$ cat src/rtl/hazard_pkg.sv
// Shared types and defaults for the MIPS pipeline hazard controller.
package hazard_pkg;

    typedef enum logic [1:0] {
        RUN     = 2'd0,
        MD_BUSY = 2'd1
    } state_t;

    localparam int MD_LATENCY_DEF = 4;
    localparam int CNT_W_DEF      = 16;

    // Register $0 is hardwired to zero, so it never carries a true dependence.
    function automatic logic src_match(input logic [4:0] src, input logic [4:0] dst);
        return (dst != 5'd0) && (src == dst);
    endfunction

endpackage

$ cat src/rtl/hazard_ctrl_sat_counter.sv
// Saturating up-counter with synchronous active-high clear.
module sat_counter #(
    parameter int W = 16
) (
    input  logic         clk,
    input  logic         rst,
    input  logic         inc,
    output logic [W-1:0] q
);

    always_ff @(posedge clk) begin
        if (rst) begin
            q <= '0;
        end else if (inc && (q != {W{1'b1}})) begin
            q <= q + W'(1);
        end
    end

endmodule

$ cat src/rtl/hazard_ctrl.sv
// Hazard controller: load-use stalls, mult/div EX freeze, branch squash, perf counters.
// Optional macro FORWARDING_EN: when defined, only load-use hazards stall.
module hazard_ctrl
    import hazard_pkg::*;
#(
    parameter int MD_LATENCY = MD_LATENCY_DEF,
    parameter int CNT_W      = CNT_W_DEF
) (
    input  logic             clk,
    input  logic             rst,
    input  logic [4:0]       id_rs,
    input  logic [4:0]       id_rt,
    input  logic             id_uses_rt,
    input  logic             idex_memread,
    input  logic             idex_regwrite,
    input  logic [4:0]       idex_rd,
    input  logic             exmem_regwrite,
    input  logic [4:0]       exmem_rd,
    input  logic             branch_taken,
    input  logic             md_start,
    output logic             pc_write,
    output logic             ifid_write,
    output logic             idex_write,
    output logic             ifid_flush,
    output logic             idex_bubble,
    output logic             exmem_bubble,
    output logic             md_busy,
    output logic [CNT_W-1:0] stall_cnt,
    output logic [CNT_W-1:0] flush_cnt
);

    localparam int MD_CNT_W = (MD_LATENCY > 3) ? $clog2(MD_LATENCY - 1) : 1;
    localparam logic [MD_CNT_W-1:0] MD_CNT_INIT = MD_CNT_W'(MD_LATENCY - 2);

    state_t              state;
    logic [MD_CNT_W-1:0] md_cnt;

    logic dep_idex;
    logic dep_exmem;
    logic load_use;
    logic data_hazard;
    logic md_trigger;
    logic md_hold;
    logic freeze;
    logic stall_inc;
    logic flush_inc;

    assign dep_idex  = src_match(id_rs, idex_rd)  | (id_uses_rt & src_match(id_rt, idex_rd));
    assign dep_exmem = src_match(id_rs, exmem_rd) | (id_uses_rt & src_match(id_rt, exmem_rd));
    assign load_use  = idex_memread & dep_idex;

`ifdef FORWARDING_EN
    // Forwarding covers ALU results in EX/MEM and MEM/WB; only loads stall.
    logic unused_fwd;
    assign unused_fwd  = ^{idex_regwrite, exmem_regwrite, dep_exmem};
    assign data_hazard = load_use;
`else
    assign data_hazard = load_use
                       | (idex_regwrite  & dep_idex)
                       | (exmem_regwrite & dep_exmem);
`endif

    // md_start is only honoured from RUN; the release cycle ignores it.
    assign md_trigger = (state == RUN) && md_start;
    assign md_hold    = (state == MD_BUSY) && (md_cnt != '0);
    assign freeze     = md_trigger || md_hold;

    always_comb begin
        pc_write     = 1'b1;
        ifid_write   = 1'b1;
        idex_write   = 1'b1;
        ifid_flush   = 1'b0;
        idex_bubble  = 1'b0;
        exmem_bubble = 1'b0;
        md_busy      = (state == MD_BUSY);
        if (rst) begin
            pc_write     = 1'b0;
            ifid_write   = 1'b0;
            idex_write   = 1'b0;
            ifid_flush   = 1'b1;
            idex_bubble  = 1'b1;
            exmem_bubble = 1'b1;
            md_busy      = 1'b0;
        end else if (branch_taken) begin
            ifid_flush   = 1'b1;
            idex_bubble  = 1'b1;
            exmem_bubble = 1'b1;
        end else if (freeze) begin
            pc_write     = 1'b0;
            ifid_write   = 1'b0;
            idex_write   = 1'b0;
            exmem_bubble = 1'b1;
        end else if (data_hazard) begin
            pc_write     = 1'b0;
            ifid_write   = 1'b0;
            idex_bubble  = 1'b1;
        end
    end

    always_ff @(posedge clk) begin
        if (rst) begin
            state  <= RUN;
            md_cnt <= '0;
        end else if (branch_taken) begin
            state  <= RUN;
            md_cnt <= '0;
        end else begin
            case (state)
                RUN: begin
                    if (md_start) begin
                        state  <= MD_BUSY;
                        md_cnt <= MD_CNT_INIT;
                    end
                end
                MD_BUSY: begin
                    if (md_cnt != '0) begin
                        md_cnt <= md_cnt - MD_CNT_W'(1);
                    end else begin
                        state <= RUN;
                    end
                end
                default: begin
                    state  <= RUN;
                    md_cnt <= '0;
                end
            endcase
        end
    end

    assign stall_inc = !rst && !pc_write;
    assign flush_inc = !rst && branch_taken;

    sat_counter #(.W(CNT_W)) u_stall_cnt (
        .clk (clk),
        .rst (rst),
        .inc (stall_inc),
        .q   (stall_cnt)
    );

    sat_counter #(.W(CNT_W)) u_flush_cnt (
        .clk (clk),
        .rst (rst),
        .inc (flush_inc),
        .q   (flush_cnt)
    );

endmodule

$ cat config.mk
export PLATFORM = asap7
export DESIGN_NAME = hazard_ctrl
export DESIGN_NICKNAME = d
export VERILOG_FILES = /design/src/rtl/hazard_pkg.sv /design/src/rtl/hazard_ctrl_sat_counter.sv /design/src/rtl/hazard_ctrl.sv
export SDC_FILE = /design/constraint.sdc
export NUM_CORES = 1
export LEC_CHECK = 0
export BUFFER_PORTS_ARGS = -buffer_cell BUFx4_ASAP7_75t_R
export CAP_MARGIN = 10
export CORE_MARGIN = 2.5
export CORE_UTILIZATION = 54
export CORNER = BC
export CTS_CLUSTER_SIZE = 16
export DETAILED_ROUTE_END_ITERATION = 10
export GPL_TIMING_DRIVEN = 1
export HOLD_SLACK_MARGIN = 6.0
export PLACE_DENSITY = 0.82
export SLEW_MARGIN = 20
export SYNTH_ARGS = -nofsm -noshare
export SYNTH_HDL_FRONTEND = slang
export SYNTH_HIERARCHICAL = 1
export SYNTH_MINIMUM_KEEP_SIZE = 0
export SYNTH_SLANG_ARGS = --single-unit
$ cat constraint.sdc
# times in ps, capacitances in fF
create_clock -name clk -period 400 [get_ports clk]
set_clock_uncertainty 20 [all_clocks]
set_input_delay 80 -clock clk [delete_from_list [all_inputs] [get_ports clk]]
set_output_delay 80 -clock clk [all_outputs]
set_load 3 [all_outputs]
**Word level (Yosys, flattened, before mapping)**

Cells that the tools add are included.

- Add/sub/neg operators: 3
- Equality and inequality tests: 10
- Mux-type cells: 23
- Bitwise operators: 9
- Reduce and logical (&&, ||, !) cells: 20

Operators with widths:

| kind | number |
|---|---|
| $add A16 B1 Y16 const B | 2 |
| $ne A16 B16 Y1 const B | 2 |
| $eq A5 B5 Y1 | 4 |
| $mux W1 | 17 |
| $logic_and A1 B1 Y1 | 10 |
| $reduce_bool A5 Y1 | 2 |
| $mux W2 | 4 |
| $pmux W2 S2 | 2 |
| $and A1 B1 Y1 | 5 |
| $ne A2 B2 Y1 const B | 2 |
| $or A1 B1 Y1 | 4 |
| $reduce_and A2 Y1 | 2 |
| $eq A2 B1 Y1 const B | 1 |
| $logic_not A1 Y1 | 2 |
| $logic_not A2 Y1 | 1 |
| $ne A2 B1 Y1 const B | 1 |
| $reduce_bool A2 Y1 | 1 |
| $reduce_or A2 Y1 | 1 |
| $sub A2 B1 Y2 const B | 1 |
| $logic_or A1 B1 Y1 | 1 |

- Register bits after elaboration: 36
- Input port bits: 28
- Word-level logic and storage cells: 69

**Depth between registers and ports, before layout**

Gate-level depths: netlist of run 1.

- Depth in word-level cells: 14
- Gate-level depth with buffers: 10
- Depth with buffers taken out: 9

**By module**

The synthesis of run 1 kept the hierarchy.

Modules (own cells, without submodules):

| module | instances | cells an instance | area each (µm²) | sequential area each (µm²) |
|---|---|---|---|---|
| sat_counter | 2 | 95 | 12.787 | 4.666 |
| hazard_ctrl | 1 | 60 | 7.494 | 0.875 |

**Worst setup path before layout of run 1**

No wires, ideal clock.

- Path kind: input to register
- Start point: input port idex_rd[4]
- End point: register u_stall_cnt.q[14]
- Data arrival time: 293.9 ps
- Slack: 71.0 ps
- Stages on the path: 10
- Buffers on the path: 1
- Cells stage by stage: XNOR2x1 -> AND5x1 -> AO21x1 -> AO32x2 -> OA21x2 -> BUFx2 -> AND5x1 -> AND5x1 -> XNOR2x2 -> NOR2x1

- Word-level cells in the longest chain between the ends: 14
- Elaborated cells on any way between the ends: 18
- Classes of those cells: 2 x eq/ne; 4 x mux; 6 x bitwise; 6 x reduce/logical

Ends and longest elaborated chain:

| what | RTL line | RTL |
|---|---|---|
| start: declaration | hazard_ctrl.sv:16 | `input logic [4:0] idex_rd,` |
| $eq A5 B5 Y1 or $reduce_bool A5 Y1 (tied branches) | hazard_pkg.sv:14 | `return (dst != 5'd0) && (src == dst);` |
| $logic_and A1 B1 Y1 | hazard_pkg.sv:14 |  |
| $and A1 B1 Y1 | hazard_ctrl.sv:48 | `assign dep_idex = src_match(id_rs, idex_rd) \| (id_uses_rt & src_match(id_rt, idex_rd));` |
| $or A1 B1 Y1 * | hazard_ctrl.sv:48 |  |
| $and A1 B1 Y1 (on tied branches) | hazard_ctrl.sv:50, hazard_ctrl.sv:59 |  |
| $or A1 B1 Y1 * | hazard_ctrl.sv:59 | `\| (idex_regwrite & dep_idex)` |
| $or A1 B1 Y1 * | hazard_ctrl.sv:60 | `\| (exmem_regwrite & dep_exmem);` |
| $mux W1 * | hazard_ctrl.sv:93 | `end else if (data_hazard) begin` |
| $mux W1 * | hazard_ctrl.sv:88 | `end else if (freeze) begin` |
| $mux W1 * | hazard_ctrl.sv:84 | `end else if (branch_taken) begin` |
| $mux W1 * | hazard_ctrl.sv:76 | `if (rst) begin` |
| $logic_not A1 Y1 * | hazard_ctrl.sv:130 | `assign stall_inc = !rst && !pc_write;` |
| $logic_and A1 B1 Y1 * | hazard_ctrl.sv:130 |  |
| named net stall_inc | hazard_ctrl.sv:45 | `logic stall_inc;` |
| $logic_and A1 B1 Y1 * | hazard_ctrl_sat_counter.sv:14 | `end else if (inc && (q != {W{1'b1}})) begin` |
| end signal: assignment | hazard_ctrl_sat_counter.sv:15 | `q <= q + W'(1);` |
| end: declaration | hazard_ctrl_sat_counter.sv:8 | `output logic [W-1:0] q` |

Mark *: on every way through the listed nets, which the timed path passes. The rest lies on a longest branch.
A chain may end at the register's enable or synchronous reset.

**Final worst setup path of run 1**

- Start point: input port id_rs[4]
- End point: output port idex_bubble

- Word-level cells in the longest chain between the ends: 10
- Elaborated cells on any way between the ends: 15
- Classes of those cells: 2 x eq/ne; 4 x mux; 7 x bitwise; 2 x reduce/logical

Ends and longest elaborated chain:

| what | RTL line | RTL |
|---|---|---|
| start: declaration | hazard_ctrl.sv:11 | `input logic [4:0] id_rs,` |
| $eq A5 B5 Y1 | hazard_pkg.sv:14 |  |
| $logic_and A1 B1 Y1 | hazard_pkg.sv:14 |  |
| $or A1 B1 Y1 | hazard_ctrl.sv:48 |  |
| $and A1 B1 Y1 (on tied branches) | hazard_ctrl.sv:50, hazard_ctrl.sv:59 |  |
| $or A1 B1 Y1 | hazard_ctrl.sv:59 |  |
| $or A1 B1 Y1 * | hazard_ctrl.sv:60 |  |
| $mux W1 * | hazard_ctrl.sv:93 |  |
| $mux W1 * | hazard_ctrl.sv:88 |  |
| $mux W1 * | hazard_ctrl.sv:84 |  |
| $mux W1 * | hazard_ctrl.sv:76 |  |
| end: declaration | hazard_ctrl.sv:25 | `output logic idex_bubble,` |

Every way passes the cells marked *; elsewhere a longest branch is shown, timed or not.

==> results.sh, run 1 <==
export IMPL_cp_max_fo=3
export IMPL_layout_min_cycle_time_ps=317.2
export IMPL_comb_power_share_pct=14.7
export IMPL_die_width_um=12.83
export IMPL_finalHoldViolCount=0
export IMPL_post_cts_resized=0
export IMPL_die_area_sq_um=164.5
export IMPL_cts_max_level=2
export IMPL_drtIter0Drc=92
export IMPL_hp_class="reg -> reg"
export IMPL_postLayoutSetupSlackWorst_ps=82.76
export IMPL_worst_pin_slew_ps=66.46
export IMPL_global_route_wire_length_before_repair_um=1109
export IMPL_placementRows=28
export IMPL_postSynthNetCount=278
export IMPL_ys_seq_elements=35
export IMPL_clk_pin_slew_ps=26
export IMPL_mostFrequentLayoutCells="66 x BUFx4_ASAP7_75t_R, 39 x INVx1_ASAP7_75t_R, 39 x NOR2x1_ASAP7_75t_R"
export IMPL_grt_max_degree=22
export IMPL_finish_utilization_pct=71.78
export IMPL_mappedNetlistArea_sq_um=33.07
export IMPL_drc=0
export IMPL_fin_hold_ws_ps=27.78
export IMPL_place_port_buffers=66
export IMPL_p_int_uw=259.9
export IMPL_layout_worst_path_cycle_share_pct=79.31
export IMPL_ir_drop_worst_vdd_v=0.003121
export IMPL_regToRegStartpoint="state[0]$_SDFFE_PP0P_"
export IMPL_clockBufferDepth=2
export IMPL_route_detailed_wl_per_inst_um=1.868
export IMPL_area_delta_synth_final_pct=27.60
export IMPL_number_of_cells_produced_by_synthesis=250
export IMPL_min_from="u_stall_cnt/q[15]$_SDFFE_PP0P_"
export IMPL_clock_tree_root_cell="BUFx2_ASAP7_75t_R"
export IMPL_drv_max_cap_violation_count=0
export IMPL_place_ws_ps=55.70
export IMPL_rr_worst_depth=9
export IMPL_route_vias_total=2248
export IMPL_holdPathEnd="u_stall_cnt/q[15]$_SDFFE_PP0P_"
export IMPL_routed_wire_length_um=695
export IMPL_antenna_diode_count=0
export IMPL_vias_per_cell=6.043
export IMPL_final_common_cell="BUFx4_ASAP7_75t_R"
export IMPL_numCtsBuffers=5
export IMPL_m4_wirelength_um=84
export IMPL_ff2ff_setup_slack_ps=117
export IMPL_crit_path_end_kind="output pin"
export IMPL_filler_cell_count=320
export IMPL_drt_first_pass_iters=4
export IMPL_totalNegativeSetupSlack_ps=0
export IMPL_achievable_frequency_mhz=3152
export IMPL_ctsHoldBuffers=0
export IMPL_worst_r2r_endpoint="u_stall_cnt/q[14]$_SDFFE_PP0P_"
export IMPL_outcome="finished, final reports clean"
export IMPL_drive_gt1_share_pct=41.77
export IMPL_die_height_um=12.83
export IMPL_cts_setup_buffers=0
export IMPL_cts_tree="built"
export IMPL_synthesis_area_per_instance_sq_um=0.1323
export IMPL_ios=67
export IMPL_floorplan_initialDensity_pct=56.25
export IMPL_power_share_clock_pct=45.1
export IMPL_hold_path_depth=3
export IMPL_detailed_place_hpwl_um=589.6
export IMPL_arrival_ps=217
export IMPL_netSwitchingFraction_pct=21.93
export IMPL_cts_sinks=35
export IMPL_max_slew_margin_pct=79.23
export IMPL_final_number_of_max_transition_violations=0
export IMPL_grt_setup_unrepaired="no"
export IMPL_power_frac_seq_pct=40.1
export IMPL_count_of_nets_after_finishing=343
export IMPL_setup_violations_final=0
export IMPL_cp_data_required_time_ps=300
export IMPL_m3WireLength_um=324
export IMPL_grt_overflow_total=0
export IMPL_p_leak_nw=29.28
export IMPL_core_sq_um=58.79
export IMPL_p_per_area_mw_per_mm2=7891
export IMPL_critical_path_class="in -> out"
export IMPL_detail_route_antenna_nets=0
export IMPL_place_congestion=0.5410
export IMPL_via_count_of_the_first_global_routing_pass=2255
export IMPL_yosysSeqAreaShare_pct=30.86
export IMPL_grt_usage_pct=5.247
export IMPL_setup_crit_start_kind="input pin"
export IMPL_routedLengthm2_um=224
export IMPL_netlist_cell_types=27
export IMPL_clock_latency_ps=39
export IMPL_yosys_warnings=34
export IMPL_power_switching_uw=73.01
[worst max-delay path by stage]
stage / from / to / slack [ps] / depth (start not counted)
2_1_floorplan: idex_rd[4] / u_stall_cnt/q[14]$_SDFFE_PP0P_ / 71 / 10
3_3_place_gp: id_rs[1] / u_stall_cnt/q[14]$_SDFFE_PP0P_ / 59 / 10
4_1_cts: id_rs[4] / idex_bubble / 83 / 7
6_report: id_rs[4] / idex_bubble / 83 / 7
3_5_place_dp: id_rs[1] / u_stall_cnt/q[14]$_SDFFE_PP0P_ / 56 / 10
5_1_grt: rst / idex_write / 79 / 6
[logic make-up (layout without fill, tap and decap cells)]
logic type	count (synthesis)	count (layout)	share of synthesized area [%]
AOI/OAI and AO/OA	17	17	5.688
xor gates and xnor gates	46	46	23.50
buffers and inverters	48	114	7.584
DFF	35	35	30.86
and+or+nand+nor	104	104	32.36
[stage by stage]
stage	std cells	total power [mW]	instance area, sq um
6_report	372	0.3330	42.19
5_1_grt	372	0.3400	42.19
4_1_cts	372	0.3344	42.19
3_5_place_dp	364	0.1885	40.72
3_3_place_gp	364	0.1881	40.72
2_1_floorplan	250	0.1692	33.07
[layer usage]
layer / up-vias / share of wire [%] / GRT usage [%]
M7: - / 0 / 0
M6: 0 / 0 / 0
M5: 0 / 8.9 / 3.057
M4: 44 / 12 / 3.024
M3: 133 / 47 / 10.23
M2: 1161 / 32 / 9.431
M1: 910 / - / -
[sequential cells by signal, summed over array words and instances (netlist names)]
| signal | flops |
|---|---|
| state | 1 |
| md_cnt | 2 |
| u_flush_cnt/q | 16 |
| u_stall_cnt/q | 16 |
[cell type report]
cell class	count	area [sq um]	share of cell area (%)
Multi-Input combinational cell	167	20.35	48.24
Sequential cell	35	10.21	24.19
Timing Repair Buffer	67	6.823	16.17
Inverter	39	1.706	4.043
Tap cell	56	1.633	3.870
Clock buffer	8	1.473	3.490
[worst max-delay path, cell delays in order]
cell,delay (ps)
BUFx4_ASAP7_75t_R,17
XNOR2x2_ASAP7_75t_R,24
AND5x1_ASAP7_75t_R,14
AO21x1_ASAP7_75t_R,15
AO32x2_ASAP7_75t_R,28
AO21x2_ASAP7_75t_R,18
BUFx4_ASAP7_75t_R,20
[power by group through the flow]
stage | logic (mW) | clock network [mW] | registers, mW
finish | 0.0491 | 0.150 | 0.134
global route | 0.0510 | 0.155 | 0.134
CTS | 0.0495 | 0.151 | 0.134
detailed placement | 0.0494 | 0 | 0.139
global placement | 0.0491 | 0 | 0.139
floorplan | 0.0303 | 0 | 0.139
[cell usage after synthesis (all sizes together)]
library cell,n,area [sq um]
OAI22,1,0.1458
AND4,16,1.779
OAI21,1,0.1166
NOR3,4,0.6415
AOI21,6,0.6998
DFFHQN,35,10.21
AND5,6,0.6998
AND3,12,1.108
OR5,4,0.4666
NAND2,3,0.2624
NOR2,43,3.995
BUF,9,0.8019
AND2,6,0.5249
AO32,1,0.1312
OR3,4,0.5249
INV,39,1.706
XNOR2,46,7.771
OA21,2,0.2041
AO21,5,0.4520
AO22,1,0.1312
OR4,6,0.6998
Note: power is estimated with default switching activity, not from simulation.
==> run 2: changes to the inputs <==
--- a/config.mk
+++ b/config.mk
@@ -8,13 +8,13 @@
 export BUFFER_PORTS_ARGS = -buffer_cell BUFx4_ASAP7_75t_R
 export CAP_MARGIN = 10
 export CORE_MARGIN = 2.5
-export CORE_UTILIZATION = 54
+export CORE_UTILIZATION = 49
 export CORNER = BC
 export CTS_CLUSTER_SIZE = 16
 export DETAILED_ROUTE_END_ITERATION = 10
 export GPL_TIMING_DRIVEN = 1
 export HOLD_SLACK_MARGIN = 6.0
-export PLACE_DENSITY = 0.82
+export PLACE_DENSITY = 0.78
 export SLEW_MARGIN = 20
 export SYNTH_ARGS = -nofsm -noshare
 export SYNTH_HDL_FRONTEND = slang
==> constraint.sdc (replaced) <==
# times in ps, capacitances in fF
create_clock -name clk -period 260 [get_ports clk]
set_clock_uncertainty 20 [all_clocks]
set_input_delay 52 -clock clk [delete_from_list [all_inputs] [get_ports clk]]
set_output_delay 52 -clock clk [all_outputs]
set_load 3 [all_outputs]
==> run 2 against run 1 <==
Flip-flop and latch count stayed put. Hold slack got worse by 0.44 ps. Non-clock buffer count is 11 higher. Sequential power up 54%. Critical path type is now in -> reg. Clock power is 33% lower.
==> results.sh, run 2 (same netlist as run 1, synthesis figures left out) <==
export IMPL_outcome="finished, final reports clean"
export IMPL_comb_power_share_pct=20.7
export IMPL_finalHoldViolCount=0
export IMPL_multi_input_comb_area_sq_um=20.53
export IMPL_core_sq_um=63.85
export IMPL_routed_wire_length_um=678
export IMPL_grt_max_degree=24
export IMPL_cp_data_required_time_ps=267
export IMPL_power_frac_seq_pct=53.3
export IMPL_placed_cell_area_sq_um=41.83
export IMPL_place_port_buffers=66
export IMPL_clk_pin_slew_ps=24
export IMPL_worst_r2r_endpoint="u_stall_cnt/q[14]$_SDFFE_PP0P_"
export IMPL_via_count_of_the_first_global_routing_pass=2192
export IMPL_crit_path_end_kind="flip-flop"
export IMPL_cp_startpoint="idex_rd[4]"
export IMPL_clock_tree_root_cell="BUFx2_ASAP7_75t_R"
export IMPL_p_int_uw=282.2
export IMPL_cts_max_level=2
export IMPL_area_of_all_sequential_standard_cells_sq_um=10.21
export IMPL_cts_tree="built"
export IMPL_ios=67
export IMPL_layout_worst_path_cycle_share_pct=99.07
export IMPL_filler_cell_count=321
export IMPL_hp_class="reg -> reg"
export IMPL_place_congestion=0.5374
export IMPL_vias_per_cell=5.961
export IMPL_power_share_clock_pct=26.1
export IMPL_final_number_of_max_transition_violations=0
export IMPL_numCtsBuffers=5
export IMPL_drt_first_pass_iters=2
export IMPL_p_leak_nw=29.20
export IMPL_layout_min_cycle_time_ps=257.6
export IMPL_die_area_sq_um=174.6
export IMPL_clockBufferDepth=2
export IMPL_cts_sinks=35
export IMPL_achievable_frequency_mhz=3882
export IMPL_route_detailed_wl_per_inst_um=1.766
export IMPL_mostFrequentLayoutCells="65 x BUFx4_ASAP7_75t_R, 39 x INVx1_ASAP7_75t_R, 39 x NOR2x1_ASAP7_75t_R"
export IMPL_worst_pin_slew_ps=76.31
export IMPL_count_of_nets_after_finishing=354
export IMPL_setup_violations_final=0
export IMPL_rr_worst_depth=9
export IMPL_global_route_wire_length_before_repair_um=1069
export IMPL_power_total_uw=385.9
export IMPL_regToRegStartpoint="state[0]$_SDFFE_PP0P_"
export IMPL_max_slew_margin_pct=76.15
export IMPL_floorplan_initialDensity_pct=51.79
export IMPL_detailed_place_hpwl_um=581.1
export IMPL_route_vias_total=2289
export IMPL_detail_route_antenna_nets=0
export IMPL_placementRows=29
export IMPL_finish_utilization_pct=66.48
export IMPL_ctsHoldBuffers=0
export IMPL_grt_usage_pct=4.699
export IMPL_clock_latency_ps=38
export IMPL_area_delta_synth_final_pct=28.35
export IMPL_die_height_um=13.21
export IMPL_fin_hold_ws_ps=27.34
export IMPL_reg_largest_list="u_flush_cnt/q x16, u_stall_cnt/q x16, md_cnt x2"
export IMPL_die_width_um=13.21
export IMPL_grt_setup_unrepaired="yes"
export IMPL_cp_max_fo=4
export IMPL_final_area_sq_um=42.44
export IMPL_arrival_ps=265
export IMPL_cp_endpoint="u_stall_cnt/q[14]$_SDFFE_PP0P_"
export IMPL_antenna_diode_count=0
export IMPL_p_per_area_mw_per_mm2=9093
export IMPL_setup_crit_start_kind="input pin"
export IMPL_ir_drop_worst_vdd_v=0.002732
export IMPL_hold_path_depth=3
export IMPL_netSwitchingFraction_pct=26.88
export IMPL_drtIter0Drc=14
export IMPL_drive_gt1_share_pct=43.87
export IMPL_grt_overflow_total=0
export IMPL_power_switching_uw=103.7
export IMPL_final_common_cell="BUFx4_ASAP7_75t_R"
export IMPL_ff2ff_setup_slack_ps=13
export IMPL_drv_max_cap_violation_count=0
export IMPL_drc=0
export IMPL_critical_path_class="in -> reg"
## run 2: worst max-delay path, cell delays in order
cell,delay [ps]
BUFx4_ASAP7_75t_R,17
XNOR2x1_ASAP7_75t_R,16
AND5x1_ASAP7_75t_R,30
AO21x1_ASAP7_75t_R,12
AO32x2_ASAP7_75t_R,24
OA21x2_ASAP7_75t_R,22
AND5x2_ASAP7_75t_R,27
AND5x1_ASAP7_75t_R,30
XNOR2x2_ASAP7_75t_R,26
NOR2x1_ASAP7_75t_R,7
## run 2: per-stage QoR
stage | std cells | setup WS, ps | TNS (ps)
detailed placement | 376 | -37.95 | -328.6
global route | 384 | -0.8670 | -1.724
CTS | 382 | 2.409 | 0
finish | 384 | 2.423 | 0
global placement | 376 | -37.09 | -317.1
floorplan | 250 | -29.09 | -118.9
## run 2: worst min path at each step
stage | end | startpoint
final | u_stall_cnt/q[15]$_SDFFE_PP0P_ | u_stall_cnt/q[15]$_SDFFE_PP0P_
after global routing | u_flush_cnt/q[1]$_SDFFE_PP0P_ | rst
after CTS | u_flush_cnt/q[1]$_SDFFE_PP0P_ | rst
after detailed placement | u_stall_cnt/q[15]$_SDFFE_PP0P_ | u_stall_cnt/q[15]$_SDFFE_PP0P_
after global placement | u_stall_cnt/q[15]$_SDFFE_PP0P_ | u_stall_cnt/q[15]$_SDFFE_PP0P_
after floorplan | md_cnt[1]$_SDFFE_PP0P_ | md_cnt[1]$_SDFFE_PP0P_
## run 2: layer usage
layer  part of all wire, %  track usage, %  wire length [um]
M2                      35           8.784               236
M3                      44           8.662               298
M4                      12           3.182                83
M5                     8.7           2.533                59
M6                       0               0                 0
M7                       0               0                 0
## run 2: what timing repair did
action,CTS,global route
setup buffers,0,2
hold endpoints to repair,0,0
resized for setup,1,0
pin swaps,4,2
endpoints found under the setup margin,3,4
## run 2: final cells by class
class	instances	share of cell area (%)
well taps	58	3.985
inverters	39	4.019
clock buffers	6	1.031
clock inverters	1	0.1718
multi-input cells	167	48.37
repair buffers	78	18.38
flip-flops and latches	35	24.05
## run 2: power groups by stage
stage	clock, mW	combinational (mW)	sequential (mW)
finish	0.101	0.0797	0.206
global route	0.109	0.0827	0.206
CTS	0.103	0.0795	0.206
detailed placement	0	0.0797	0.214
global placement	0	0.0794	0.214
floorplan	0	0.0473	0.214
==> run 3: changes to the inputs <==
--- a/config.mk
+++ b/config.mk
@@ -10,6 +10,7 @@
 export CORE_MARGIN = 2.5
 export CORE_UTILIZATION = 49
 export CORNER = BC
+export CTS_BUF_LIST = BUFx16f_ASAP7_75t_R
 export CTS_CLUSTER_SIZE = 16
 export DETAILED_ROUTE_END_ITERATION = 10
 export GPL_TIMING_DRIVEN = 1
@@ -21,3 +22,4 @@
 export SYNTH_HIERARCHICAL = 1
 export SYNTH_MINIMUM_KEEP_SIZE = 0
 export SYNTH_SLANG_ARGS = --single-unit
+export TNS_END_PERCENT = 5
==> run 3 against run 2 <==
Critical endpoint unchanged. Maximum frequency fell by 1.2%. Count of clock-buffer cells in the layout rose by 1. Final area rose by 6.0%. The flow now finishes with violations (negative setup slack). Sequential share of layout area fell by 1.4 points. Critical path type unchanged.
==> results.sh, run 3 (same netlist as run 1, synthesis figures left out) <==
export IMPL_antenna_diode_count=0
export IMPL_route_vias_total=2233
export IMPL_routed_wire_length_um=699
export IMPL_achievable_frequency_mhz=3836
export IMPL_route_detailed_wl_per_inst_um=1.825
export IMPL_grt_max_degree=33
export IMPL_grt_setup_unrepaired="yes"
export IMPL_cp_buffers_inverters=1
export IMPL_outcome="finished with violations"
export IMPL_cts_max_level=2
export IMPL_clockBufferDepth=2
export IMPL_layout_worst_path_cycle_share_pct=100.3
export IMPL_global_route_wire_length_before_repair_um=1127
export IMPL_failing_checks="negative setup slack"
export IMPL_detailed_place_hpwl_um=584.4
export IMPL_ios=67
export IMPL_via_count_of_the_first_global_routing_pass=2327
export IMPL_clk_pin_slew_ps=8
export IMPL_power_total_uw=633.7
export IMPL_final_number_of_max_transition_violations=0
export IMPL_ir_drop_worst_vdd_v=0.005186
export IMPL_worst_path_max_delay_cell="AND5x1_ASAP7_75t_R"
export IMPL_totalNegativeSetupSlack_ps=-0.6971
export IMPL_arrival_ps=258
export IMPL_reg_largest_list="u_flush_cnt/q x16, u_stall_cnt/q x16, md_cnt x2"
export IMPL_area_delta_synth_final_pct=36.07
export IMPL_drc=0
export IMPL_count_of_nets_after_finishing=352
export IMPL_cts_tree="built"
export IMPL_routedLengthm2_um=245
export IMPL_final_area_sq_um=44.99
export IMPL_m4_wirelength_um=85
export IMPL_floorplan_initialDensity_pct=51.79
export IMPL_m3WireLength_um=303
export IMPL_worst_stage_delay_on_the_critical_path_ps=30
export IMPL_min_from="u_stall_cnt/q[15]$_SDFFE_PP0P_"
export IMPL_clock_latency_ps=32
export IMPL_setup_crit_start_kind="input pin"
export IMPL_postLayoutSetupSlackWorst_ps=-0.6971
export IMPL_worst_pin_slew_ps=124.1
export IMPL_critPathMostFrequentCell="XNOR2x2_ASAP7_75t_R"
export IMPL_ctsHoldBuffers=0
export IMPL_drt_first_pass_iters=2
export IMPL_layout_min_cycle_time_ps=260.7
export IMPL_place_congestion=0.5429
export IMPL_setup_violations_final=1
export IMPL_placementRows=29
export IMPL_critical_path_class="in -> reg"
export IMPL_p_per_area_mw_per_mm2=14080
export IMPL_grt_usage_pct=4.913
export IMPL_finalHoldViolCount=0
export IMPL_filler_cell_count=331
export IMPL_placed_cell_area_sq_um=41.83
export IMPL_cts_sinks=35
export IMPL_p_leak_nw=32.08
export IMPL_cp_data_required_time_ps=258
export IMPL_cp_cell_sequence="BUFx4f, XNOR2x2, AND4x1, AO21x1, AO32x2, OA21x2, AND5x2, AND5x1, XNOR2x2, NOR2x1"
export IMPL_timing_critical_path_max_delay_family="simple AND/OR/NAND/NOR gates"
export IMPL_regToRegStartpoint="state[0]$_SDFFE_PP0P_"
export IMPL_clock_tree_root_cell="BUFx16f_ASAP7_75t_R"
export IMPL_detail_route_antenna_nets=0
export IMPL_dpl_cell_count=376
export IMPL_place_port_buffers=66
export IMPL_drive_gt1_share_pct=43.69
export IMPL_die_width_um=13.21
export IMPL_hp_class="reg -> reg"
export IMPL_core_sq_um=63.85
export IMPL_drv_max_cap_violation_count=0
export IMPL_drtIter0Drc=49
export IMPL_numCtsBuffers=5
export IMPL_layout_cells_non_filler=383
export IMPL_vias_per_cell=5.830
export IMPL_grt_overflow_total=0
export IMPL_final_common_cell="BUFx4_ASAP7_75t_R"
export IMPL_cp_max_fo=4
export IMPL_die_area_sq_um=174.6
export IMPL_crit_path_end_kind="flip-flop"
export IMPL_mostFrequentLayoutCells="43 x BUFx4_ASAP7_75t_R, 39 x INVx1_ASAP7_75t_R, 39 x NOR2x1_ASAP7_75t_R"
export IMPL_max_slew_margin_pct=61.21
export IMPL_cp_startpoint="idex_rd[0]"
export IMPL_die_height_um=13.21
## run 3: cell types whose count changed in the layout (fill, tap and decap cells not counted), moves of 2 or more
cell,before,now
BUFx12f_ASAP7_75t_R,0,3
BUFx6f_ASAP7_75t_R,0,6
BUFx4_ASAP7_75t_R,65,43
BUFx2_ASAP7_75t_R,6,0
BUFx4f_ASAP7_75t_R,1,14
BUFx3_ASAP7_75t_R,12,10
BUFx16f_ASAP7_75t_R,0,7
## run 3: final timing paths
check / endpoint / slack [ps] / cells after the start
max reg2reg: u_stall_cnt/q[14]$_SDFFE_PP0P_ / 11 / 9
min: u_stall_cnt/q[15]$_SDFFE_PP0P_ / 27 / 3
min reg2reg: u_stall_cnt/q[15]$_SDFFE_PP0P_ / 27 / 3
max: u_stall_cnt/q[14]$_SDFFE_PP0P_ / -0.7 / 10
## run 3: stage by stage
stage	hold slack [ps]	setup WS [ps]	utilization, %
floorplan	28.66	-29.13	-
global placement	26.72	-36.19	65.52
detailed placement	26.34	-37.73	65.52
CTS	27.48	0.4422	69.60
global route	28.94	-3.052	70.47
finish	26.97	-0.6971	70.47
## run 3: report_power, final
| group | internal (mW) | total (mW) | switching (mW) |
|---|---|---|---|
| Combinational | 0.0494 | 0.0838 | 0.0343 |
| Sequential | 0.207 | 0.209 | 0.00192 |
| Clock | 0.245 | 0.341 | 0.0957 |
## run 3: area by class of cell
type                       count  area, sq um  area share, %
clock buffer                   7        2.245          4.990
clock inverter                 1      0.05832         0.1296
inverter                      39        1.706          3.791
multi-input combinational    167        20.53          45.63
sequential                    35        10.21          22.68
tap                           58        1.691          3.759
timing repair buffer          76        8.558          19.02
## run 3: repair_timing
action	in CTS	in global routing
setup buffers	0	0
resized for setup	25	10
pin swaps	23	12
endpoints found under the setup margin	4	1
## run 3: worst reg2reg max path: stages, from the launching register on
cell	delay, ps
DFFHQNx1_ASAP7_75t_R	43
INVx1_ASAP7_75t_R	13
AND2x2_ASAP7_75t_R	19
AO21x1_ASAP7_75t_R	18
NAND2x1_ASAP7_75t_R	12
OA21x2_ASAP7_75t_R	22
AND5x2_ASAP7_75t_R	27
AND5x1_ASAP7_75t_R	30
XNOR2x2_ASAP7_75t_R	27
NOR2x1_ASAP7_75t_R	7
## run 3: layer usage
metal | track usage (%) | up-vias | part of all wire [%]
M5 | 2.624 | 0 | 9.2
M2 | 9.045 | 1162 | 35
M1 | - | 919 | -
M7 | 0 | - | 0
M3 | 8.883 | 111 | 43
M4 | 3.742 | 41 | 12
M6 | 0 | 0 | 0
